Note: the PDK is modified. The flow below ran on IHP SG13G2 with a modified .lib file, in which the cells' delays, pin capacitances and power were randomly rescaled. The results are therefore not those of the original IHP SG13G2. The other PDK files (.lef, .gds, wire RC) are unchanged.

===== src/rtl/mem_arb_pkg.sv =====
// Shared definitions for the two-port memory arbiter, its caches and the line RAM.
package mem_arb_pkg;

    localparam int DEF_ADDR_W = 10;
    localparam int DEF_DATA_W = 20;

    localparam logic MEM_READ  = 1'b0;
    localparam logic MEM_WRITE = 1'b1;

    typedef enum logic [1:0] {
        IDLE = 2'b00,
        BUSY = 2'b01,
        DONE = 2'b10
    } state_t;

endpackage


===== src/rtl/mem_arbiter_if.sv =====
// Requester-port and memory-bus bundles; master is the side that issues requests.
interface mem_port_if #(
    parameter int ADDR_W = mem_arb_pkg::DEF_ADDR_W,
    parameter int DATA_W = mem_arb_pkg::DEF_DATA_W
);
    logic              req;
    logic              rw;
    logic [ADDR_W-1:0] addr;
    logic [DATA_W-1:0] wdata;
    logic              ready;
    logic              err;
    logic [DATA_W-1:0] rdata;

    modport master (output req, rw, addr, wdata, input ready, err, rdata);
    modport slave  (input req, rw, addr, wdata, output ready, err, rdata);
endinterface

interface mem_bus_if #(
    parameter int ADDR_W = mem_arb_pkg::DEF_ADDR_W,
    parameter int DATA_W = mem_arb_pkg::DEF_DATA_W
);
    logic              mem_req;
    logic              mem_rw;
    logic [ADDR_W-1:0] mem_addr;
    logic [DATA_W-1:0] mem_wdata;
    logic [DATA_W-1:0] mem_rdata;
    logic              mem_ready;

    modport master (output mem_req, mem_rw, mem_addr, mem_wdata, input mem_rdata, mem_ready);
    modport slave  (input mem_req, mem_rw, mem_addr, mem_wdata, output mem_rdata, mem_ready);
endinterface


===== src/rtl/mem_arbiter_rr_arbiter2.sv =====
// Two-request round-robin pick; a tie goes to the port opposite the last grant.
module rr_arbiter2 (
    input  logic       clk,
    input  logic       rst,
    input  logic [1:0] req,
    input  logic       en,
    output logic       valid,
    output logic       grant
);

    logic last_grant;

    always_comb begin
        // NOTE: every combinational output gets a default first so no path can infer a latch.
        valid = |req;
        grant = 1'b0;
        if (req == 2'b11) grant = ~last_grant;
        else              grant = req[1];
    end

    always_ff @(posedge clk) begin
        // NOTE: sequential state uses non-blocking assignments so all registers update together.
        if (rst)               last_grant <= 1'b1;
        else if (en && valid)  last_grant <= grant;
    end

endmodule


===== src/rtl/mem_arbiter.sv =====
// Shares one line-wide RAM between two requesters: latch a winner, run it, pulse ready or err.
module mem_arbiter
    import mem_arb_pkg::*;
#(
    parameter int ADDR_W  = DEF_ADDR_W,
    parameter int DATA_W  = DEF_DATA_W,
    parameter int TIMEOUT = 255
) (
    input  logic      clk,
    input  logic      rst,
    mem_port_if.slave p0,
    mem_port_if.slave p1,
    mem_bus_if.master mem
);

    localparam int CNT_W = $clog2(TIMEOUT + 1);

    state_t            state, state_next;
    logic [CNT_W-1:0]  cnt, cnt_next, cnt_inc;
    logic              gnt, gnt_next;
    logic              arb_valid, arb_grant;

    logic              mem_req_q, mem_req_n;
    logic              mem_rw_q, mem_rw_n;
    logic [ADDR_W-1:0] mem_addr_q, mem_addr_n;
    logic [DATA_W-1:0] mem_wdata_q, mem_wdata_n;
    logic [1:0]        ready_q, ready_n;
    logic [1:0]        err_q, err_n;
    logic [DATA_W-1:0] rdata_q [2];
    logic [DATA_W-1:0] rdata_n [2];

    rr_arbiter2 u_rr (
        .clk   (clk),
        .rst   (rst),
        .req   ({p1.req, p0.req}),
        .en    (state == IDLE),
        .valid (arb_valid),
        .grant (arb_grant)
    );

    assign cnt_inc = cnt + 1'b1;

    always_comb begin
        state_next  = state;
        cnt_next    = cnt;
        gnt_next    = gnt;
        mem_req_n   = mem_req_q;
        mem_rw_n    = mem_rw_q;
        mem_addr_n  = mem_addr_q;
        mem_wdata_n = mem_wdata_q;
        ready_n     = '0;
        err_n       = '0;
        rdata_n[0]  = '0;
        rdata_n[1]  = '0;

        unique case (state)
            IDLE: begin
                if (arb_valid) begin
                    state_next  = BUSY;
                    cnt_next    = '0;
                    gnt_next    = arb_grant;
                    mem_req_n   = 1'b1;
                    mem_rw_n    = arb_grant ? p1.rw    : p0.rw;
                    mem_addr_n  = arb_grant ? p1.addr  : p0.addr;
                    mem_wdata_n = arb_grant ? p1.wdata : p0.wdata;
                end
            end
            BUSY: begin
                // Completion is checked before the watchdog so a last-cycle mem_ready still succeeds.
                if (mem.mem_ready) begin
                    state_next     = DONE;
                    mem_req_n      = 1'b0;
                    ready_n[gnt]   = 1'b1;
                    rdata_n[gnt]   = (mem_rw_q == MEM_WRITE) ? '0 : mem.mem_rdata;
                end else if (cnt_inc == CNT_W'(TIMEOUT)) begin
                    state_next     = DONE;
                    mem_req_n      = 1'b0;
                    err_n[gnt]     = 1'b1;
                end else begin
                    cnt_next       = cnt_inc;
                end
            end
            DONE:    state_next = IDLE;
            default: state_next = IDLE;
        endcase
    end

    always_ff @(posedge clk) begin
        if (rst) begin
            state       <= IDLE;
            cnt         <= '0;
            mem_req_q   <= 1'b0;
            mem_rw_q    <= 1'b0;
            mem_addr_q  <= '0;
            mem_wdata_q <= '0;
            ready_q     <= '0;
            err_q       <= '0;
            rdata_q[0]  <= '0;
            rdata_q[1]  <= '0;
        end else begin
            state       <= state_next;
            cnt         <= cnt_next;
            mem_req_q   <= mem_req_n;
            mem_rw_q    <= mem_rw_n;
            mem_addr_q  <= mem_addr_n;
            mem_wdata_q <= mem_wdata_n;
            ready_q     <= ready_n;
            err_q       <= err_n;
            rdata_q[0]  <= rdata_n[0];
            rdata_q[1]  <= rdata_n[1];
        end
    end

    // NOTE: the grant id is only read in BUSY, which always follows a load, so it needs no reset.
    always_ff @(posedge clk) begin
        gnt <= gnt_next;
    end

    assign mem.mem_req   = mem_req_q;
    assign mem.mem_rw    = mem_rw_q;
    assign mem.mem_addr  = mem_addr_q;
    assign mem.mem_wdata = mem_wdata_q;
    assign p0.ready      = ready_q[0];
    assign p0.err        = err_q[0];
    assign p0.rdata      = rdata_q[0];
    assign p1.ready      = ready_q[1];
    assign p1.err        = err_q[1];
    assign p1.rdata      = rdata_q[1];

endmodule

===== src/flat_wrapper.sv =====
// flat-port wrapper written by rule: the top's interface ports become plain ports
module mem_arbiter_flat import mem_arb_pkg::*;
#(
    parameter int ADDR_W  = DEF_ADDR_W,
    parameter int DATA_W  = DEF_DATA_W,
    parameter int TIMEOUT = 255
)
  (clk, rst, p0_req, p0_rw, p0_addr, p0_wdata, p0_ready, p0_err, p0_rdata, p1_req, p1_rw, p1_addr, p1_wdata, p1_ready, p1_err, p1_rdata, mem_mem_req, mem_mem_rw, mem_mem_addr, mem_mem_wdata, mem_mem_rdata, mem_mem_ready);
  mem_port_if #(.ADDR_W(ADDR_W), .DATA_W(DATA_W)) p0_i ();
  mem_port_if #(.ADDR_W(ADDR_W), .DATA_W(DATA_W)) p1_i ();
  mem_bus_if #(.ADDR_W(ADDR_W), .DATA_W(DATA_W)) mem_i ();
  input  logic clk;
  input  logic rst;
  input wire logic [$bits(p0_i.req)-1:0] p0_req;
  input wire logic [$bits(p0_i.rw)-1:0] p0_rw;
  input wire logic [$bits(p0_i.addr)-1:0] p0_addr;
  input wire logic [$bits(p0_i.wdata)-1:0] p0_wdata;
  output wire logic [$bits(p0_i.ready)-1:0] p0_ready;
  output wire logic [$bits(p0_i.err)-1:0] p0_err;
  output wire logic [$bits(p0_i.rdata)-1:0] p0_rdata;
  input wire logic [$bits(p1_i.req)-1:0] p1_req;
  input wire logic [$bits(p1_i.rw)-1:0] p1_rw;
  input wire logic [$bits(p1_i.addr)-1:0] p1_addr;
  input wire logic [$bits(p1_i.wdata)-1:0] p1_wdata;
  output wire logic [$bits(p1_i.ready)-1:0] p1_ready;
  output wire logic [$bits(p1_i.err)-1:0] p1_err;
  output wire logic [$bits(p1_i.rdata)-1:0] p1_rdata;
  output wire logic [$bits(mem_i.mem_req)-1:0] mem_mem_req;
  output wire logic [$bits(mem_i.mem_rw)-1:0] mem_mem_rw;
  output wire logic [$bits(mem_i.mem_addr)-1:0] mem_mem_addr;
  output wire logic [$bits(mem_i.mem_wdata)-1:0] mem_mem_wdata;
  input wire logic [$bits(mem_i.mem_rdata)-1:0] mem_mem_rdata;
  input wire logic [$bits(mem_i.mem_ready)-1:0] mem_mem_ready;
  assign p0_i.req = p0_req;
  assign p0_i.rw = p0_rw;
  assign p0_i.addr = p0_addr;
  assign p0_i.wdata = p0_wdata;
  assign p0_ready = p0_i.ready;
  assign p0_err = p0_i.err;
  assign p0_rdata = p0_i.rdata;
  assign p1_i.req = p1_req;
  assign p1_i.rw = p1_rw;
  assign p1_i.addr = p1_addr;
  assign p1_i.wdata = p1_wdata;
  assign p1_ready = p1_i.ready;
  assign p1_err = p1_i.err;
  assign p1_rdata = p1_i.rdata;
  assign mem_mem_req = mem_i.mem_req;
  assign mem_mem_rw = mem_i.mem_rw;
  assign mem_mem_addr = mem_i.mem_addr;
  assign mem_mem_wdata = mem_i.mem_wdata;
  assign mem_i.mem_rdata = mem_mem_rdata;
  assign mem_i.mem_ready = mem_mem_ready;
  mem_arbiter #(.ADDR_W(ADDR_W), .DATA_W(DATA_W), .TIMEOUT(TIMEOUT)) u_core (.clk(clk), .rst(rst), .p0(p0_i), .p1(p1_i), .mem(mem_i));
endmodule

===== config.mk =====
export PLATFORM = ihp-sg13g2
export DESIGN_NAME = mem_arbiter_flat
export DESIGN_NICKNAME = d
export VERILOG_FILES = /design/src/rtl/mem_arb_pkg.sv /design/src/rtl/mem_arbiter_if.sv /design/src/rtl/mem_arbiter_rr_arbiter2.sv /design/src/rtl/mem_arbiter.sv /design/src/flat_wrapper.sv
export SDC_FILE = /design/constraint.sdc
export NUM_CORES = 1
export LEC_CHECK = 0
export BUFFER_PORTS_ARGS = -buffer_cell sg13g2_buf_2
export CORE_UTILIZATION = 50
export CTS_CLUSTER_SIZE = 5
export DETAILED_ROUTE_END_ITERATION = 6
export GPL_ROUTABILITY_DRIVEN = 0
export LIB_FILES = /design/modified/sg13g2_stdcell_typ_1p20V_25C.lib
export MAX_ROUTING_LAYER = Metal4
export PLACE_DENSITY = 0.82
export REMOVE_ABC_BUFFERS = 1
export SLEW_MARGIN = 10
export SYNTH_ARGS = -nofsm -noshare
export SYNTH_HDL_FRONTEND = slang
export SYNTH_HIERARCHICAL = 1
export SYNTH_SLANG_ARGS = --single-unit

===== constraint.sdc =====
create_clock -name clk -period 0.94 [get_ports clk]
set_input_delay 0.094 -clock clk [delete_from_list [all_inputs] [get_ports clk]]
set_output_delay 0.094 -clock clk [all_outputs]
set_load 0.02 [all_outputs]

===== ihp-sg13g2_excerpts/config.mk =====
# From ihp-sg13g2/config.mk (excerpt)
# A value set with ?= is a default, which the design's own settings replace.
export DONT_USE_CELLS += \
sg13g2_lgcp_1 \
sg13g2_sighold \
sg13g2_slgcp_1 \
sg13g2_dfrbp_2
export MIN_ROUTING_LAYER    ?= Metal2
export MAX_ROUTING_LAYER    ?= Metal5

===== ihp-sg13g2_excerpts/tech.lef =====
# From ihp-sg13g2/lef/sg13g2_tech.lef (excerpt)
LAYER Metal1
  TYPE ROUTING ;
  DIRECTION HORIZONTAL ;
  PITCH 0.42 ;
  WIDTH 0.16 ;
END Metal1
LAYER Metal2
  TYPE ROUTING ;
  DIRECTION VERTICAL ;
  PITCH 0.48 ;
  WIDTH 0.20 ;
END Metal2
LAYER Metal3
  TYPE ROUTING ;
  DIRECTION HORIZONTAL ;
  PITCH 0.42 ;
  WIDTH 0.20 ;
END Metal3
LAYER Metal4
  TYPE ROUTING ;
  DIRECTION VERTICAL ;
  PITCH 0.48 ;
  WIDTH 0.20 ;
END Metal4
LAYER Metal5
  TYPE ROUTING ;
  DIRECTION HORIZONTAL ;
  PITCH 0.42 ;
  WIDTH 0.20 ;
END Metal5
# From ihp-sg13g2/lef/sg13g2_stdcell.lef (excerpt)
SITE CoreSite
  CLASS CORE ;
  SIZE 0.48 BY 3.78 ;
END CoreSite

===== ihp-sg13g2_excerpts/setRC.tcl =====
# From ihp-sg13g2/setRC.tcl (excerpt)
# Resistance in kohm and capacitance in pF, per um of wire. Final timing uses extracted values instead.
set_layer_rc -layer Metal2 -resistance 2.53519E-03 -capacitance 1.69121E-04
set_layer_rc -layer Metal3 -resistance 1.54329E-03 -capacitance 1.82832E-04
set_layer_rc -layer Metal4 -resistance 6.31424E-04 -capacitance 1.66454E-04
set_layer_rc -layer Metal5 -resistance 6.84051E-04 -capacitance 8.57431E-05
set_wire_rc -signal -resistance 2.07259E-03 -capacitance 1.73072E-04
set_wire_rc -clock -resistance 2.48603E-03 -capacitance 1.44812E-04

===== ihp-sg13g2_excerpts/modified/cells.lib =====
/* modified .lib: these are not the original PDK's values */
/* Excerpt of the modified library that the flow read. It holds, for a selection of cell families,
   the type with the most total area after synthesis of the first run. It also covers part of the
   worst setup path after synthesis of the first run. Delay tables are given for some arcs of that
   path, cut to the rows and columns near its slews and loads. Of an arc's conditions, only those
   that set its delay on the path are kept. The other tables are samples, cut to their first index
   points. Other cells, attributes and tables are omitted. */
/* /design/modified/sg13g2_stdcell_typ_1p20V_25C.lib (modified) */
library (sg13g2_stdcell_typ_1p20V_25C) {
  delay_model : table_lookup;
  capacitive_load_unit (1,pf);
  leakage_power_unit : "1pW";
  time_unit : "1ns";
  voltage_unit : "1V";
  nom_voltage : 1.2;
  power_lut_template (POWER_7x7ds1) {
    variable_1 : input_transition_time;
    variable_2 : total_output_net_capacitance;
  }
  lu_table_template (TIMING_DELAY_7x7ds1) {
    variable_1 : input_net_transition;
    variable_2 : total_output_net_capacitance;
  }
  power_lut_template (passive_POWER_7x1ds1) {
    variable_1 : input_transition_time;
  }
  cell (sg13g2_a21o_1) {
    area : 12.7008;
    pin (X) {
      direction : "output";
      function : "((A1*A2)+B1)";
      max_capacitance : 0.3;
      timing () {
        related_pin : "A2";
        timing_sense : positive_unate;
        timing_type : combinational;
        when : "!B1";
        cell_rise (TIMING_DELAY_7x7ds1) {
          index_1 ("0.0186, 0.0966");
          index_2 ("0.001, 0.0234");
          values ( \
            "0.0736811, 0.135092", \
            "0.102583, 0.164362" \
          );
        }
      }
    }
    pin (A1) {
      direction : "input";
      capacitance : 0.00274476;
    }
    pin (A2) {
      direction : "input";
      capacitance : 0.00283541;
    }
    pin (B1) {
      direction : "input";
      capacitance : 0.00265795;
    }
  }
  cell (sg13g2_a21oi_1) {
    area : 9.072;
    cell_leakage_power : 90.4368;
    pin (Y) {
      direction : "output";
      function : "!((A1*A2)+B1)";
      max_capacitance : 0.3;
      internal_power () {
        related_pin : "B1";
        rise_power (POWER_7x7ds1) {
          index_1 ("0.0186, 0.0966, 0.174");
          index_2 ("0.001, 0.0234, 0.039");
          values ( \
            "0.00251345, 0.00301494, 0.00296867", \
            "0.00244683, 0.00273601, 0.00278984", \
            "0.00261942, 0.00265021, 0.0027169" \
          );
        }
      }
    }
    pin (A1) {
      direction : "input";
      capacitance : 0.00304406;
    }
    pin (A2) {
      direction : "input";
      capacitance : 0.00307998;
    }
    pin (B1) {
      direction : "input";
      capacitance : 0.00290707;
    }
  }
  cell (sg13g2_a221oi_1) {
    area : 14.5152;
    pin (Y) {
      direction : "output";
      function : "!((A1*A2)+(B1*B2)+C1)";
      max_capacitance : 0.3;
      timing () {
        related_pin : "B1";
        timing_sense : negative_unate;
        timing_type : combinational;
        when : "(A1 * !A2 * B2 * !C1)";
        cell_rise (TIMING_DELAY_7x7ds1) {
          index_1 ("0.0186, 0.0966");
          index_2 ("0.001, 0.0234");
          values ( \
            "0.083029, 0.257722", \
            "0.106231, 0.283577" \
          );
        }
      }
    }
    pin (A1) {
      direction : "input";
      capacitance : 0.00299622;
    }
    pin (A2) {
      direction : "input";
      capacitance : 0.00303249;
    }
    pin (B1) {
      direction : "input";
      capacitance : 0.00295378;
    }
    pin (B2) {
      direction : "input";
      capacitance : 0.0030508;
    }
    pin (C1) {
      direction : "input";
      capacitance : 0.00288446;
    }
  }
  cell (sg13g2_and4_1) {
    area : 14.5152;
    cell_leakage_power : 92.6645;
    pin (X) {
      direction : "output";
      function : "(A*B*C*D)";
      max_capacitance : 0.3;
      timing () {
        related_pin : "A";
        timing_sense : positive_unate;
        timing_type : combinational;
        cell_rise (TIMING_DELAY_7x7ds1) {
          index_1 ("0.0186, 0.0966");
          index_2 ("0.001, 0.0234");
          values ( \
            "0.102405, 0.176985", \
            "0.129474, 0.204672" \
          );
        }
      }
    }
    pin (A) {
      direction : "input";
      capacitance : 0.00239347;
    }
    pin (B) {
      direction : "input";
      capacitance : 0.00252075;
    }
    pin (C) {
      direction : "input";
      capacitance : 0.0025161;
    }
    pin (D) {
      direction : "input";
      capacitance : 0.00252414;
    }
  }
  cell (sg13g2_buf_1) {
    area : 7.2576;
    cell_leakage_power : 98.1821;
    pin (X) {
      direction : "output";
      function : "A";
      max_capacitance : 0.3;
    }
    pin (A) {
      direction : "input";
      capacitance : 0.00276134;
    }
  }
  cell (sg13g2_buf_2) {
    area : 9.072;
    pin (X) {
      direction : "output";
      function : "A";
      max_capacitance : 0.6;
      timing () {
        related_pin : "A";
        timing_sense : positive_unate;
        timing_type : combinational;
        cell_rise (TIMING_DELAY_7x7ds1) {
          index_1 ("0.0966, 0.174");
          index_2 ("0.001, 0.0468");
          values ( \
            "0.0635857, 0.112012", \
            "0.0800584, 0.129492" \
          );
        }
      }
    }
    pin (A) {
      direction : "input";
      capacitance : 0.0031955;
    }
  }
  cell (sg13g2_dfrbpq_1) {
    area : 48.9888;
    cell_leakage_power : 265.468;
    pin (Q) {
      direction : "output";
      function : "IQ";
      max_capacitance : 0.3;
      timing () {
        related_pin : "CLK";
        timing_sense : non_unate;
        timing_type : rising_edge;
        cell_rise (TIMING_DELAY_7x7ds1) {
          index_1 ("0.0186, 0.0966");
          index_2 ("0.001, 0.0234, 0.039");
          values ( \
            "0.134428, 0.190538, 0.22779", \
            "0.166739, 0.223344, 0.260695" \
          );
        }
      }
    }
    pin (CLK) {
      direction : "input";
      capacitance : 0.00238192;
      internal_power () {
        rise_power (passive_POWER_7x1ds1) {
          index_1 ("0.0186, 0.0966, 0.174");
          values ( \
            "0.0110468, 0.0106605, 0.0106869" \
          );
        }
      }
    }
    pin (D) {
      direction : "input";
      capacitance : 0.00122087;
    }
    pin (RESET_B) {
      direction : "input";
      capacitance : 0.00437453;
    }
    ff (IQ,IQN) {
      clear : "RESET_B'";
      clocked_on : "CLK";
      next_state : "D";
    }
  }
  cell (sg13g2_inv_1) {
    area : 5.4432;
    cell_leakage_power : 34.0217;
    pin (Y) {
      direction : "output";
      function : "!(A)";
      max_capacitance : 0.3;
      timing () {
        related_pin : "A";
        timing_sense : negative_unate;
        timing_type : combinational;
        cell_rise (TIMING_DELAY_7x7ds1) {
          index_1 ("0.0186, 0.0966, 0.174");
          index_2 ("0.001, 0.0234");
          values ( \
            "0.0135727, 0.056032", \
            "0.02629, 0.0840701", \
            "0.0326431, 0.10628" \
          );
        }
      }
    }
    pin (A) {
      direction : "input";
      capacitance : 0.00381371;
    }
  }
  cell (sg13g2_mux2_1) {
    area : 18.144;
    cell_leakage_power : 162.584;
    pin (X) {
      direction : "output";
      function : "(!S*A0)+(S*A1)";
      max_capacitance : 0.3;
      timing () {
        related_pin : "A0";
        timing_sense : positive_unate;
        timing_type : combinational;
        cell_rise (TIMING_DELAY_7x7ds1) {
          index_1 ("0.0186, 0.0966, 0.174");
          index_2 ("0.001, 0.0234, 0.039");
          values ( \
            "0.0513233, 0.0972002, 0.126037", \
            "0.0743939, 0.120487, 0.149386", \
            "0.0900933, 0.136767, 0.165759" \
          );
        }
      }
    }
    pin (A0) {
      direction : "input";
      capacitance : 0.00244688;
    }
    pin (A1) {
      direction : "input";
      capacitance : 0.00253846;
    }
    pin (S) {
      direction : "input";
      capacitance : 0.00444427;
    }
  }
  cell (sg13g2_nand2b_1) {
    area : 9.072;
    cell_leakage_power : 100.322;
    pin (Y) {
      direction : "output";
      function : "!(!A_N*B)";
      max_capacitance : 0.3;
    }
    pin (A_N) {
      direction : "input";
      capacitance : 0.00286999;
    }
    pin (B) {
      direction : "input";
      capacitance : 0.00387247;
    }
  }
  cell (sg13g2_nand4_1) {
    area : 10.8864;
    pin (Y) {
      direction : "output";
      function : "!(A*B*C*D)";
      max_capacitance : 0.3;
      timing () {
        related_pin : "C";
        timing_sense : negative_unate;
        timing_type : combinational;
        cell_fall (TIMING_DELAY_7x7ds1) {
          index_1 ("0.0186, 0.0966");
          index_2 ("0.001, 0.0234");
          values ( \
            "0.0411786, 0.133699", \
            "0.0545168, 0.149293" \
          );
        }
      }
    }
    pin (A) {
      direction : "input";
      capacitance : 0.00367492;
    }
    pin (B) {
      direction : "input";
      capacitance : 0.00385324;
    }
    pin (C) {
      direction : "input";
      capacitance : 0.00387721;
    }
    pin (D) {
      direction : "input";
      capacitance : 0.00383916;
    }
  }
  cell (sg13g2_nor2_1) {
    area : 7.2576;
    cell_leakage_power : 83.7527;
    pin (Y) {
      direction : "output";
      function : "!(A+B)";
      max_capacitance : 0.3;
      timing () {
        related_pin : "A";
        timing_sense : negative_unate;
        timing_type : combinational;
        cell_rise (TIMING_DELAY_7x7ds1) {
          index_1 ("0.0186, 0.0966");
          index_2 ("0.001, 0.0234");
          values ( \
            "0.0390115, 0.160813", \
            "0.0610179, 0.189757" \
          );
        }
      }
      internal_power () {
        related_pin : "B";
        rise_power (POWER_7x7ds1) {
          index_1 ("0.0186, 0.0966");
          index_2 ("0.001, 0.0234, 0.039");
          values ( \
            "0.00171762, 0.00203889, 0.00204082", \
            "0.00165348, 0.00184412, 0.00187143" \
          );
        }
      }
    }
    pin (A) {
      direction : "input";
      capacitance : 0.00307109;
    }
    pin (B) {
      direction : "input";
      capacitance : 0.00294825;
    }
  }
  cell (sg13g2_o21ai_1) {
    area : 9.072;
    cell_leakage_power : 72.1848;
    pin (Y) {
      direction : "output";
      function : "!((A1+A2)*B1)";
      max_capacitance : 0.3;
      timing () {
        related_pin : "A1";
        timing_sense : negative_unate;
        timing_type : combinational;
        cell_rise (TIMING_DELAY_7x7ds1) {
          index_1 ("0.0186, 0.0966, 0.174");
          index_2 ("0.001, 0.0234");
          values ( \
            "0.0394365, 0.13194", \
            "0.0562555, 0.151059", \
            "0.0671916, 0.167421" \
          );
        }
      }
    }
    pin (A1) {
      direction : "input";
      capacitance : 0.00394471;
    }
    pin (A2) {
      direction : "input";
      capacitance : 0.0039085;
    }
    pin (B1) {
      direction : "input";
      capacitance : 0.00375527;
    }
  }
  cell (sg13g2_or2_1) {
    area : 9.072;
    cell_leakage_power : 55.1496;
    pin (X) {
      direction : "output";
      function : "(A+B)";
      max_capacitance : 0.3;
    }
    pin (A) {
      direction : "input";
      capacitance : 0.00320937;
    }
    pin (B) {
      direction : "input";
      capacitance : 0.00298626;
    }
  }
  cell (sg13g2_or4_1) {
    area : 14.5152;
    pin (X) {
      direction : "output";
      function : "(A+B+C+D)";
      max_capacitance : 0.3;
      timing () {
        related_pin : "C";
        timing_sense : positive_unate;
        timing_type : combinational;
        cell_fall (TIMING_DELAY_7x7ds1) {
          index_1 ("0.0186, 0.0966");
          index_2 ("0.001, 0.0234");
          values ( \
            "0.0930933, 0.141611", \
            "0.107444, 0.15632" \
          );
        }
      }
    }
    pin (A) {
      direction : "input";
      capacitance : 0.00336421;
    }
    pin (B) {
      direction : "input";
      capacitance : 0.0032463;
    }
    pin (C) {
      direction : "input";
      capacitance : 0.00320371;
    }
    pin (D) {
      direction : "input";
      capacitance : 0.00309698;
    }
  }
  cell (sg13g2_tiehi) {
    area : 7.2576;
    cell_leakage_power : 55.7435;
    pin (L_HI) {
      direction : "output";
      function : "1";
    }
  }
  cell (sg13g2_xor2_1) {
    area : 14.5152;
    cell_leakage_power : 118.283;
    pin (X) {
      direction : "output";
      function : "(A^B)";
      max_capacitance : 0.3;
      timing () {
        related_pin : "A";
        timing_sense : non_unate;
        timing_type : combinational;
        cell_rise (TIMING_DELAY_7x7ds1) {
          index_1 ("0.0186, 0.0966, 0.174");
          index_2 ("0.001, 0.0234");
          values ( \
            "0.0581389, 0.18876", \
            "0.0864662, 0.221529", \
            "0.103801, 0.249114" \
          );
        }
      }
    }
    pin (A) {
      direction : "input";
      capacitance : 0.00723904;
    }
    pin (B) {
      direction : "input";
      capacitance : 0.00647087;
    }
  }
}

Results with the modified .lib:
; Word level (Yosys, flattened, before mapping)
; Memories as Yosys holds them, arrays and structs flattened.
; Index checks and enable logic that the tools add are counted.
[word_totals]
ff_bits = 48
ram_bits = 40
input_bits = 87
out_inout_bits = 76
elab_cells = 71
memories = 1
[classes]
add_sub_neg = 1
order_cmp = 4
n_eq_ne = 7
mux = 28
bitwise_logic = 8
reduce_logical = 12
[memory_table]
columns = memory, depth, word_bits, rd, rd_ports_with_merged_regs, write_ports, line
row1 = u_core.rdata_q, 2, 20, 2, 0, 2, mem_arbiter.sv:29  ; logic [DATA_W-1:0] rdata_q [2];
[ops]
columns = operator, n
row1 = $mux W20, 5
row2 = $mux W40, 2
row3 = $and A40 B40 Y40, 1
row4 = $mux W8, 3
row5 = $demux W20 S1, 1
row6 = $pmux W8 S2, 1
row7 = $mux W10, 1
row8 = $mux W1, 9
row9 = $add A8 B1 Y8 const B, 1
row10 = $eq A8 B8 Y1 const B, 1
row11 = $mux W2, 3
row12 = $ne A2 B2 Y1 const B, 2
row13 = $not A1 Y1, 4
row14 = $pmux W2 S2, 1
row15 = $reduce_and A2 Y1, 2
row16 = $reduce_and A4 Y1, 1
row17 = $reduce_or A4 Y1, 1
row18 = $logic_and A1 B1 Y1, 3
row19 = $ne A3 B2 Y1 const B, 1
row20 = $reduce_and A3 Y1, 1
row21 = $reduce_or A3 Y1, 1
row22 = $eq A2 B1 Y1 const B, 1
row23 = $eq A2 B2 Y1 const B, 1
row24 = $ge A2 B2 Y1 const B, 1
row25 = 11 further kinds, 12

; Longest topological paths before layout
; Gate-level depths: netlist of the first run.
[depth]
depth_word = 9
mapped_depth = 9
ltp_nobuf = 7

; Hierarchy
; The synthesis of the first run kept the hierarchy.
[modules_own_cells]
columns = mod, instances, cells_per_inst, area_each_um2, seq_area_each_um2
row1 = mem_arbiter, 1, 391, 6820.3, 4262.0
row2 = rr_arbiter2, 1, 8, 114.3, 49.0

; Worst setup path after synthesis of the first run
; No wires, ideal clock.
[synth_path]
path_type = register to register
from = register u_core.cnt[5]
to = register u_core.cnt[0]
setup_ps = 100
arrival_ps = 700
required_time_ps = 840
path_slack_ps = 140
path_stages_with_launch = 7
path_buffers = 2
synth_period_minus_slack_ps = 800
path_cell_list = dfrbpq_1 nand4_1 or4_1 buf_4 a221oi_1 buf_2 a21o_1
[synth_via]
elab_chain_len = 4
[synth_rtl]
columns = item, line
row1 = from (decl), mem_arbiter.sv:19  ; logic [CNT_W-1:0] cnt, cnt_next, cnt_inc;
row2 = from (signal assigned), mem_arbiter.sv:102  ; cnt <= cnt_next;
row3 = $add A8 B1 Y8, mem_arbiter.sv:41  ; assign cnt_inc = cnt + 1'b1;
row4 = $eq A8 B8 Y1, mem_arbiter.sv:75  ; end else if (cnt_inc == CNT_W'(TIMEOUT)) begin
row5 = $ne A2 B2 Y1 (no line), -
row6 = $reduce_and A4 Y1 (no line), -
; Every way passes these cells.
; A chain may end at the register's enable or synchronous reset.

; Worst setup path after layout of the first run
[layout_path]
from = register u_core.state[1]
to = register u_core.mem_wdata_q[14] (netlist: u_core/mem.mem_wdata[14])
[layout_via]
elab_chain_len = 2
[layout_rtl]
columns = item, line
row1 = from (decl), mem_arbiter.sv:18  ; state_t state, state_next;
row2 = from (signal assigned), mem_arbiter.sv:101  ; state <= state_next;
row3 = $logic_not A2 Y1, mem_arbiter.sv:56  ; unique case (state)
row4 = $reduce_and A2 Y1 (no line), -
row5 = to (signal assigned), mem_arbiter.sv:106  ; mem_wdata_q <= mem_wdata_n;
row6 = to (decl), mem_arbiter.sv:26  ; logic [DATA_W-1:0] mem_wdata_q, mem_wdata_n;
; Every way passes these cells.

; Use of the excerpt's cells after synthesis of the first run
[synth_cell_usage]
columns = cell, n, total_area_um2
row1 = dfrbpq_1, 88, 4311.0
row2 = nor2_1, 107, 776.6
row3 = a21oi_1, 68, 616.9
row4 = nand2b_1, 23, 208.7
row5 = buf_1, 20, 145.2
row6 = o21ai_1, 10, 90.7
row7 = a21o_1, 3, 38.1
row8 = inv_1, 7, 38.1
row9 = buf_2, 4, 36.3
row10 = nand4_1, 3, 32.7
row11 = mux2_1, 1, 18.1
row12 = or2_1, 2, 18.1
row13 = a221oi_1, 1, 14.5
row14 = and4_1, 1, 14.5
row15 = or4_1, 1, 14.5
row16 = tiehi, 2, 14.5
row17 = xor2_1, 1, 14.5
row18 = types not in the excerpt (9), 57, 531.6
row19 = all cells, 399, 6934.6

; Worst setup path after synthesis of the first run, arc by arc
; No wires, ideal clock.
[synth_path_start]
path_type = register to register
launch_clock_arrival_ns = 0.0000
[synth_path_arcs]
columns = cell, arc, edges, input_transition_ns, fanout, output_load_pF, cell_delay_ns
row1 = dfrbpq_1, CLK -> Q, rise -> rise, 0.0000, 5, 0.0175, 0.1680
row2 = nand4_1, C -> Y, rise -> fall, 0.0693, 3, 0.0092, 0.0844
row3 = or4_1, C -> X, fall -> fall, 0.0723, 1, 0.0043, 0.1102
row4 = buf_4, A -> X, fall -> fall, 0.0260, 7, 0.0230, 0.0552
row5 = a221oi_1, B1 -> Y, fall -> rise, 0.0222, 1, 0.0032, 0.1016
row6 = buf_2, A -> X, rise -> rise, 0.0966, 8, 0.0301, 0.0944
row7 = a21o_1, A2 -> X, rise -> rise, 0.0498, 1, 0.0012, 0.0858
[synth_path_end]
arrival_ns = 0.6997
required_time_ns = 0.8399
path_slack_ns = 0.1402

Results with the modified .lib:
==> impl_metrics.ini, run 1 <==
[timing]
slew_violations = 0
setup_viol = 0
hold_viol_final = 0
layout_worst_path_cycle_share_pct = 92.2
relSlewSlack_pct = 90.5
worst_slew_pin_slew_ns = 0.239
skew_ns = 0.00753
drv_fanout = 1
min_period_ns = 0.867
rsz0062_at_grt = no
fmax_ghz = 1.15

[place]
dp_hpwl_um = 12700
port_buffers = 162
place_area_um2 = 9160

[floorplan]
coreArea_um2 = 13300
die_y_um = 153
rows = 30
die_area_um2 = 23300
start_util_pct = 52.2
nWellTaps = 0
pin_count = 163
die_w_um = 153

[clock_network]
clockRootBuffer = buf_4
cts.clk_slew.worst_paths_ns = 0.02
clock_latency_ns = 0.24
clock_path_buffers = 2
cts_buffers = 17
htreeDepth = 4
cts_tree = built
numClockSinks = 88

[synth]
synth-compound-area-share_pct = 11.0
synth_top_cell_area_share_pct = 62.2
yosysSeqAreaShare_pct = 62.2
synth_common_cells = 107 x nor2_1, 88 x dfrbpq_1, 68 x a21oi_1
synth-seq-cells = 88
synth_area_leaders = dfrbpq_1 62%, nor2_1 11%, a21oi_1 8.9%
yosysMostFrequentCell = nor2_1
synth_comb_area_leader = simple AND/OR/NAND/NOR gates
syn_inst = 399
avgSynthCellArea_um2 = 17.4
synth-simple-area-share_pct = 22.8
synth_xor_area_share_pct = 0.209
yosys.area.top_type = dfrbpq_1
yosys_warnings = 5
synth_mux_area_share_pct = 0.262
yosysUniqueCellTypes = 26
synth_area_um2 = 6930
ys.flop_type = dfrbpq_1

[power_and_ir_drop]
p_seq_share_pct = 62.7
p_per_area_nw_per_um2 = 860
p_int_uw = 7030
comb_power_share_pct = 11.1
swShare_pct = 18.1
net-switching-power_uw = 1550
p_clk_share_pct = 26.2
leakagePower_uw = 0.239
ir_drop_mv = 11.0
power_uw = 8580

[setup_path]
r2r-start = u_core/state[1]
cp_top_family = simple AND/OR/NAND/NOR gates
reg2reg_depth = 7
end_kind = register
worstPathCellList = nor2_1 -> nand2_1 -> buf_2 -> buf_1 -> buf_1 -> a21oi_1 -> nor2_1
cpPeakStageDelay_ns = 0.17
crit_slowest_cell = nor2_1
criticalPathCategory = reg -> reg
arrival_ns = 1.00
critPathBufInv = 3
r2r_slack_ns = 0.07
worst_setup_path_start_kind = register
cp.required_ns = 1.07
r2r_end = u_core/mem.mem_wdata[14]
cp_max_fo = 7

[detailed_routing]
wire_per_inst_um = 23.7
drt_iter0_drc = 260
viasPerCell = 5.08
vias = 3619
dr.pass1.iters = 5
drc_errors = 0
ant_nets = 0
wirelength_um = 16900

[global_routing]
antenna_found_initial = 0
grt_pass1_vias = 3603
grt.overflow.total = 0
grt_pass1_wl_um = 26400
grt_max_degree = 17
grt_usage_pct = 13.9

[final_layout]
fin_nets = 793
diodes = 0
fin_area_um2 = 9980
fin_util_pct = 75.1
layout-area-overhead-vs-synth_pct = 43.9
multi_input_area_um2 = 2380
final.fill_count = 581
regArea_um2 = 4310
layout-drive-gt1-share_pct = 26.3

[hold_path]
min_path_cells = 3
hold_class = in -> reg
holdPathEnd = u_core/u_rr/last_grant
hp-start = p0_req

[status]
violations = fanout limit
status = finished with violations

[flow_run]
drv_cap = 0
-- cells by family (layout without fill, tap and decap cells) --
family,Yosys count,after routing
flip-flops,88,88
buffers and inverters,32,259
XOR/XNOR,1,1
other,2,88
AND/OR/NAND/NOR,193,193
AO/OA/AOI/OAI,82,82
multiplexers,1,1
-- how the worst max path moves through the flow --
stage,start,to,slack (ns),depth (start not counted)
2_1_floorplan,u_core/u_rr/last_grant,u_core/mem.mem_wdata[18],-0.67,5
5_1_grt,u_core/cnt[5],u_core/cnt[4],0.001,6
3_3_place_gp,u_core/u_rr/last_grant,u_core/mem.mem_wdata[19],0.08,8
4_1_cts,u_core/u_rr/last_grant,u_core/mem.mem_wdata[19],0.02,8
6_report,u_core/state[1],u_core/mem.mem_wdata[14],0.07,7
3_5_place_dp,u_core/u_rr/last_grant,u_core/mem.mem_wdata[19],0.05,8
-- power by group through the flow --
stage	combinational, uW	clock (uW)	sequential, uW
final	956	2250	5380
after detailed placement	872	0	5410
after global routing	1060	2450	5390
after floorplan	370	0	5490
after global placement	844	0	5400
after CTS	935	2280	5380
-- layout make-up --
class                      instances  area share [%]
multi-input combinational        277            23.9
sequential                        88            43.2
clock buffer                      25            4.51
inverter                           7           0.382
timing repair buffer             227            21.6
tie                               88            6.40
-- metal layers --
metal	track usage, %	wire (um)	part of all wire (%)	vias to the layer above
Metal5	-	0	0	-
Metal2	29.5	10000	59	1590
Metal3	12.7	6090	36	117
Metal1	-	-	-	1912
Metal4	0	788	4.7	0
-- timing repair --
| action | 4_1_cts | 5_1_grt |
|---|---|---|
| endpoints found under the hold margin | 44 | 0 |
| endpoints found under the setup margin | 0 | 23 |
| gates resized for setup | 0 | 2 |
| hold buffers | 22 | 0 |
| setup buffers | 0 | 0 |
-- flip-flops by register name, summed over array words and instances, names as in the netlist --
| name | flops |
|---|---|
| u_core/mem.mem_req | 1 |
| u_core/rdata_q | 40 |
| u_core/state | 2 |
| u_core/u_rr/last_grant | 1 |
| u_core/gnt | 1 |
| u_core/mem.mem_addr | 10 |
| u_core/err_q | 2 |
| u_core/mem.mem_rw | 1 |
| u_core/ready_q | 2 |
| u_core/cnt | 8 |
| u_core/mem.mem_wdata | 20 |
-- stage by stage --
stage          hold WS [ns]  setup TNS (ns)  instances  setup slack [ns]
2_1_floorplan         0.139          -21.34        460            -0.672
3_3_place_gp          0.207               0        665            0.0774
3_5_place_dp          0.208               0        665            0.0541
4_1_cts              0.0470               0        712            0.0215
5_1_grt              0.0477               0        712           0.00131
6_report             0.0582               0        712            0.0735
-- worst min-delay path, stage by stage --
cell	delay [ns]
buf_2	0.05
nand3_1	0.02
a21o_1	0.08
-- cell usage in the layout (no fill, tap or decap), drive strengths merged, types with 7 or more instances in the layout --
master,Yosys,routed
nor2,107,107
nor2b,32,32
nand2b,23,23
a21oi,68,68
nand2,8,8
tiehi,2,88
o21ai,10,10
buf,25,230
dlygate4sd3,0,22
dfrbpq,88,88
inv,7,7
(Power assumes the default switching activity.)
==> run 2: changes to the inputs <==
--- a/config.mk
+++ b/config.mk
@@ -5,7 +5,7 @@
 export SDC_FILE = /design/constraint.sdc
 export NUM_CORES = 1
 export LEC_CHECK = 0
-export BUFFER_PORTS_ARGS = -buffer_cell sg13g2_buf_2
+export BUFFER_PORTS_ARGS = -buffer_cell sg13g2_buf_4
 export CORE_UTILIZATION = 50
 export CTS_CLUSTER_SIZE = 5
 export DETAILED_ROUTE_END_ITERATION = 6
Results with the modified .lib:
==> impl_metrics.ini, run 2 (synthesis gave the netlist of run 1 again) <==
[status]
status = finished with violations
violations = fanout limit

[clock_network]
numClockSinks = 88
cts_tree = built
cts.clk_slew.worst_paths_ns = 0.02
clock_path_buffers = 2
cts_buffers = 17
clockRootBuffer = buf_4
clock_latency_ns = 0.24
htreeDepth = 4

[timing]
slew_violations = 0
skew_ns = 0.00495
layout_worst_path_cycle_share_pct = 93.6
min_period_ns = 0.880
worst_hold_slack_ns = 0.0495
drv_fanout = 1
fmax_ghz = 1.14
setup_viol = 0
worst_slew_pin_slew_ns = 0.234
hold_viol_final = 0
relSlewSlack_pct = 90.7

[detailed_routing]
dr.pass1.iters = 4
drc_errors = 0
drt_iter0_drc = 328
ant_nets = 0
wire_per_inst_um = 25.0
vias = 3649
wirelength_um = 17900
viasPerCell = 5.10

[floorplan]
coreArea_um2 = 13300
die_area_um2 = 23300
die_y_um = 153
start_util_pct = 52.2
pin_count = 163
die_w_um = 153
rows = 30
nWellTaps = 0

[power_and_ir_drop]
p_per_area_nw_per_um2 = 804
leakagePower_uw = 0.210
power_uw = 8780
ir_drop_mv = 10.3

[setup_path]
cp.required_ns = 1.08
arrival_ns = 1.02
end_kind = register
worst_setup_path_start_kind = register
cp_top_family = simple AND/OR/NAND/NOR gates
crit_slowest_cell = nor4_1
cp_max_fo = 5
critPathBufInv = 1
criticalPathCategory = reg -> reg
cpPeakStageDelay_ns = 0.23
worstPathCellList = nand4_1 -> nor4_1 -> buf_1 -> nor4_1 -> o21ai_1 -> o21ai_1

[final_layout]
largest-register = u_core/rdata_q
most-common-layout-cells = 164 x buf_4, 106 x nor2_1, 88 x dfrbpq_1, 88 x tiehi, 67 x a21oi_1
layout-area-overhead-vs-synth_pct = 57.4
largest_register_ffs = 40
layout-drive-gt1-share_pct = 27.1
final-instance-count-excl-fill = 715
fin_nets = 796
mostFrequentLayoutCell = buf_4
diodes = 0

[global_routing]
grt.overflow.total = 0
grt_pass1_wl_um = 27300
grt_usage_pct = 14.7
grt_pass1_vias = 3735
antenna_found_initial = 0
grt_max_degree = 17

[place]
dp_hpwl_um = 12800
place_inst = 667
port_buffers = 162

[hold_path]
hold_class = in -> reg

[flow_run]
drv_cap = 0
==> run 2: worst paths after layout <==
kind            startpoint                     end  slack, ns  depth (start not counted)
min                 p0_req  u_core/u_rr/last_grant       0.05                          3
max          u_core/cnt[5]           u_core/cnt[5]       0.06                          6
max reg2reg  u_core/cnt[5]           u_core/cnt[5]       0.06                          6
min reg2reg  u_core/cnt[7]           u_core/cnt[7]       0.24                          2
==> run 2: final cells by class <==
class                   instances  area [um^2]
clock buffers                  25          450
multi-input cells             277         2390
fillers                       504         2360
flip-flops and latches         88         4310
inverters                       7         38.1
repair buffers                230         3090
tie cells                      88          639
==> run 2: metrics by stage <==
stage	cell area (um^2)	worst slack [ns]	util (%)	TNS (ns)
after CTS	10900	0.0454	81.9	0
after global routing	10900	-0.0180	82.2	-0.0180
after detailed placement	10100	0.0599	75.9	0
after floorplan	7360	-0.672	-	-21.34
final	10900	0.0605	82.2	0
after global placement	10100	0.105	75.9	0
==> run 2: timing repair <==
| action | CTS | global route |
|---|---|---|
| hold buffers | 21 | 0 |
| endpoints found under the hold margin | 44 | 0 |
| resized for setup | 0 | 5 |
| endpoints found under the setup margin | 0 | 10 |
| setup buffers | 0 | 2 |
==> run 2: power breakdown <==
part           switching, uW  internal, uW
Sequential              78.0          5310
Combinational            576           555
Clock                    946          1320
==> run 2: routing by layer <==
metal   routed length [um]  track usage (%)  part of all wire [%]
Metal2               10900             31.0                    61
Metal3                6480             13.5                    36
Metal4                 533            0.117                   3.0
Metal5                   0                -                     0
==> run 2: worst reg2reg max path, stage delays in order (launching register included) <==
cell and delay [ns]:
dfrbpq_1 0.19, nand4_1 0.11, nor4_1 0.23, buf_1 0.10, nor4_1 0.05, o21ai_1 0.06
o21ai_1 0.03
==> run 3: changes to the inputs <==
--- a/config.mk
+++ b/config.mk
@@ -7,11 +7,9 @@
 export LEC_CHECK = 0
 export BUFFER_PORTS_ARGS = -buffer_cell sg13g2_buf_4
 export CORE_UTILIZATION = 50
-export CTS_CLUSTER_SIZE = 5
 export DETAILED_ROUTE_END_ITERATION = 6
 export GPL_ROUTABILITY_DRIVEN = 0
 export LIB_FILES = /design/modified/sg13g2_stdcell_typ_1p20V_25C.lib
-export MAX_ROUTING_LAYER = Metal4
 export PLACE_DENSITY = 0.82
 export REMOVE_ABC_BUFFERS = 1
 export SLEW_MARGIN = 10
Results with the modified .lib:
==> impl_metrics.ini, run 3 (synthesis gave the netlist of run 1 again) <==
[status]
status = finished with violations
violations = fanout limit

[final_layout]
layout-drive-gt1-share_pct = 27.1
final.fill_count = 509
fin_nets = 794
largest-register = u_core/rdata_q
mostFrequentLayoutCell = buf_4
most-common-layout-cells = 163 x buf_4, 106 x nor2_1, 88 x dfrbpq_1, 88 x tiehi, 67 x a21oi_1
diodes = 0
layout-area-overhead-vs-synth_pct = 57.1
largest_register_ffs = 40
final-instance-count-excl-fill = 713

[detailed_routing]
drt_iter0_drc = 272
vias = 3626
viasPerCell = 5.09
metal3_length_um = 6430
wire_per_inst_um = 25.0
wl_metal4_um = 670
wirelength_um = 17800
ant_nets = 0
metal2_length_um = 10700
dr.pass1.iters = 5
top_layer_used = Metal5
drc_errors = 0

[setup_path]
crit_start = u_core/u_rr/last_grant
reg2reg_depth = 9
cp_top_family = compound AO/OA/AOI/OAI gates
critical_path.endpoint = u_core/mem.mem_addr[4]
criticalPathCategory = reg -> reg
critPathBufInv = 3
cp_max_fo = 8
cp.required_ns = 1.07
arrival_ns = 1.01
cp.depth = 9
cpPeakStageDelay_ns = 0.17
r2r-start = u_core/u_rr/last_grant
r2r_slack_ns = 0.06
worst_setup_path_start_kind = register
crit_slowest_cell = dfrbpq_1
worstPathCellList = a21oi_2 -> buf_8 -> buf_2 -> buf_2 -> nor2b_2 -> a21oi_1 -> nor2_2 -> a21oi_1 -> nor2_1
r2r_end = u_core/mem.mem_addr[4]
end_kind = register

[timing]
drv_fanout = 1
relSlewSlack_pct = 91.7
layout_worst_path_cycle_share_pct = 93.2
fmax_ghz = 1.14
hold_viol_final = 0
slew_violations = 0
worst_slew_pin_slew_ns = 0.209
min_period_ns = 0.876
skew_ns = 0.00561
setup_viol = 0

[power_and_ir_drop]
ir_drop_mv = 10.3
power_uw = 8770
p_seq_share_pct = 61.4
swShare_pct = 18.1
p_int_uw = 7180
leakagePower_uw = 0.211
p_clk_share_pct = 25.7
comb_power_share_pct = 12.8
p_per_area_nw_per_um2 = 805
net-switching-power_uw = 1590

[clock_network]
numClockSinks = 88
postCtsSetupBuffers = 0
clock_latency_ns = 0.24
htreeDepth = 4
cts.clk_slew.worst_paths_ns = 0.02
clock_path_buffers = 2
cts_buffers = 17
clockRootBuffer = buf_4
cts_tree = built

[floorplan]
coreArea_um2 = 13300
pin_count = 163
die_y_um = 153
nWellTaps = 0
start_util_pct = 52.2
rows = 30
die_area_um2 = 23300
die_w_um = 153

[global_routing]
grt_pass1_vias = 3729
grt.overflow.total = 0
grt_usage_pct = 10.6
grt_pass1_wl_um = 27100
grt_max_degree = 17
antenna_found_initial = 0

[place]
port_buffers = 162
dp_hpwl_um = 12800
place_inst = 667

[flow_run]
drv_cap = 0

[hold_path]
hold_class = in -> reg
run 3: worst min path at each step:
stage                           startpoint                      to  slack, ns  depth (start not counted)
after detailed placement  mem_mem_rdata[8]   u_core/rdata_q[0][28]       0.21                          3
after global routing                p0_req  u_core/u_rr/last_grant       0.03                          3
after CTS                           p0_req  u_core/u_rr/last_grant       0.03                          3
after floorplan                        rst         u_core/state[0]       0.14                          1
final                               p0_req  u_core/u_rr/last_grant       0.05                          3
after global placement    mem_mem_rdata[9]   u_core/rdata_q[0][29]       0.21                          3
run 3: worst reg2reg max path, delay by kind of cell, from the launching register on:
| family | cells | stage delay (ns) |
|---|---|---|
| AO/OA/AOI/OAI | 3 | 0.25 |
| flip-flops | 1 | 0.17 |
| AND/OR/NAND/NOR | 3 | 0.13 |
| buffers and inverters | 3 | 0.23 |
run 3: layout make-up:
type / count / area, um^2 / area share [%]
Sequential cell: 88 / 4310 / 39.6
Timing Repair Buffer: 228 / 3070 / 28.2
Multi-Input combinational cell: 277 / 2390 / 21.9
Tie cell: 88 / 639 / 5.86
Clock buffer: 25 / 450 / 4.13
Inverter: 7 / 38.1 / 0.350
run 3: layer usage:
layer,track usage (%),vias to the layer above
Metal1,-,1912
Metal2,30.9,1601
Metal3,13.5,111
Metal4,0.0977,2
Metal5,0,-
run 3: power groups by stage:
stage	logic, uW	clock network (uW)	registers, uW
4_1_cts	1090	2270	5390
2_1_floorplan	370	0	5490
5_1_grt	1230	2450	5400
3_3_place_gp	1000	0	5410
3_5_place_dp	1030	0	5420
6_report	1130	2260	5390
run 3: timing repair:
item	CTS	global route
hold buffers	21	0
endpoints found under the setup margin	0	9
resized for setup	0	5
endpoints found under the hold margin	44	0
run 3: metrics by stage:
stage / hold WS [ns] / utilization [%] / area, um^2 / setup TNS, ns / worst slack [ns]
3_3_place_gp: 0.206 / 75.9 / 10100 / 0 / 0.105
6_report: 0.0507 / 82.0 / 10900 / 0 / 0.0640
3_5_place_dp: 0.208 / 75.9 / 10100 / 0 / 0.0599
4_1_cts: 0.0339 / 81.9 / 10900 / 0 / 0.0454
2_1_floorplan: 0.139 / - / 7360 / -21.34 / -0.672
5_1_grt: 0.0349 / 82.0 / 10900 / -0.0175 / -0.0175
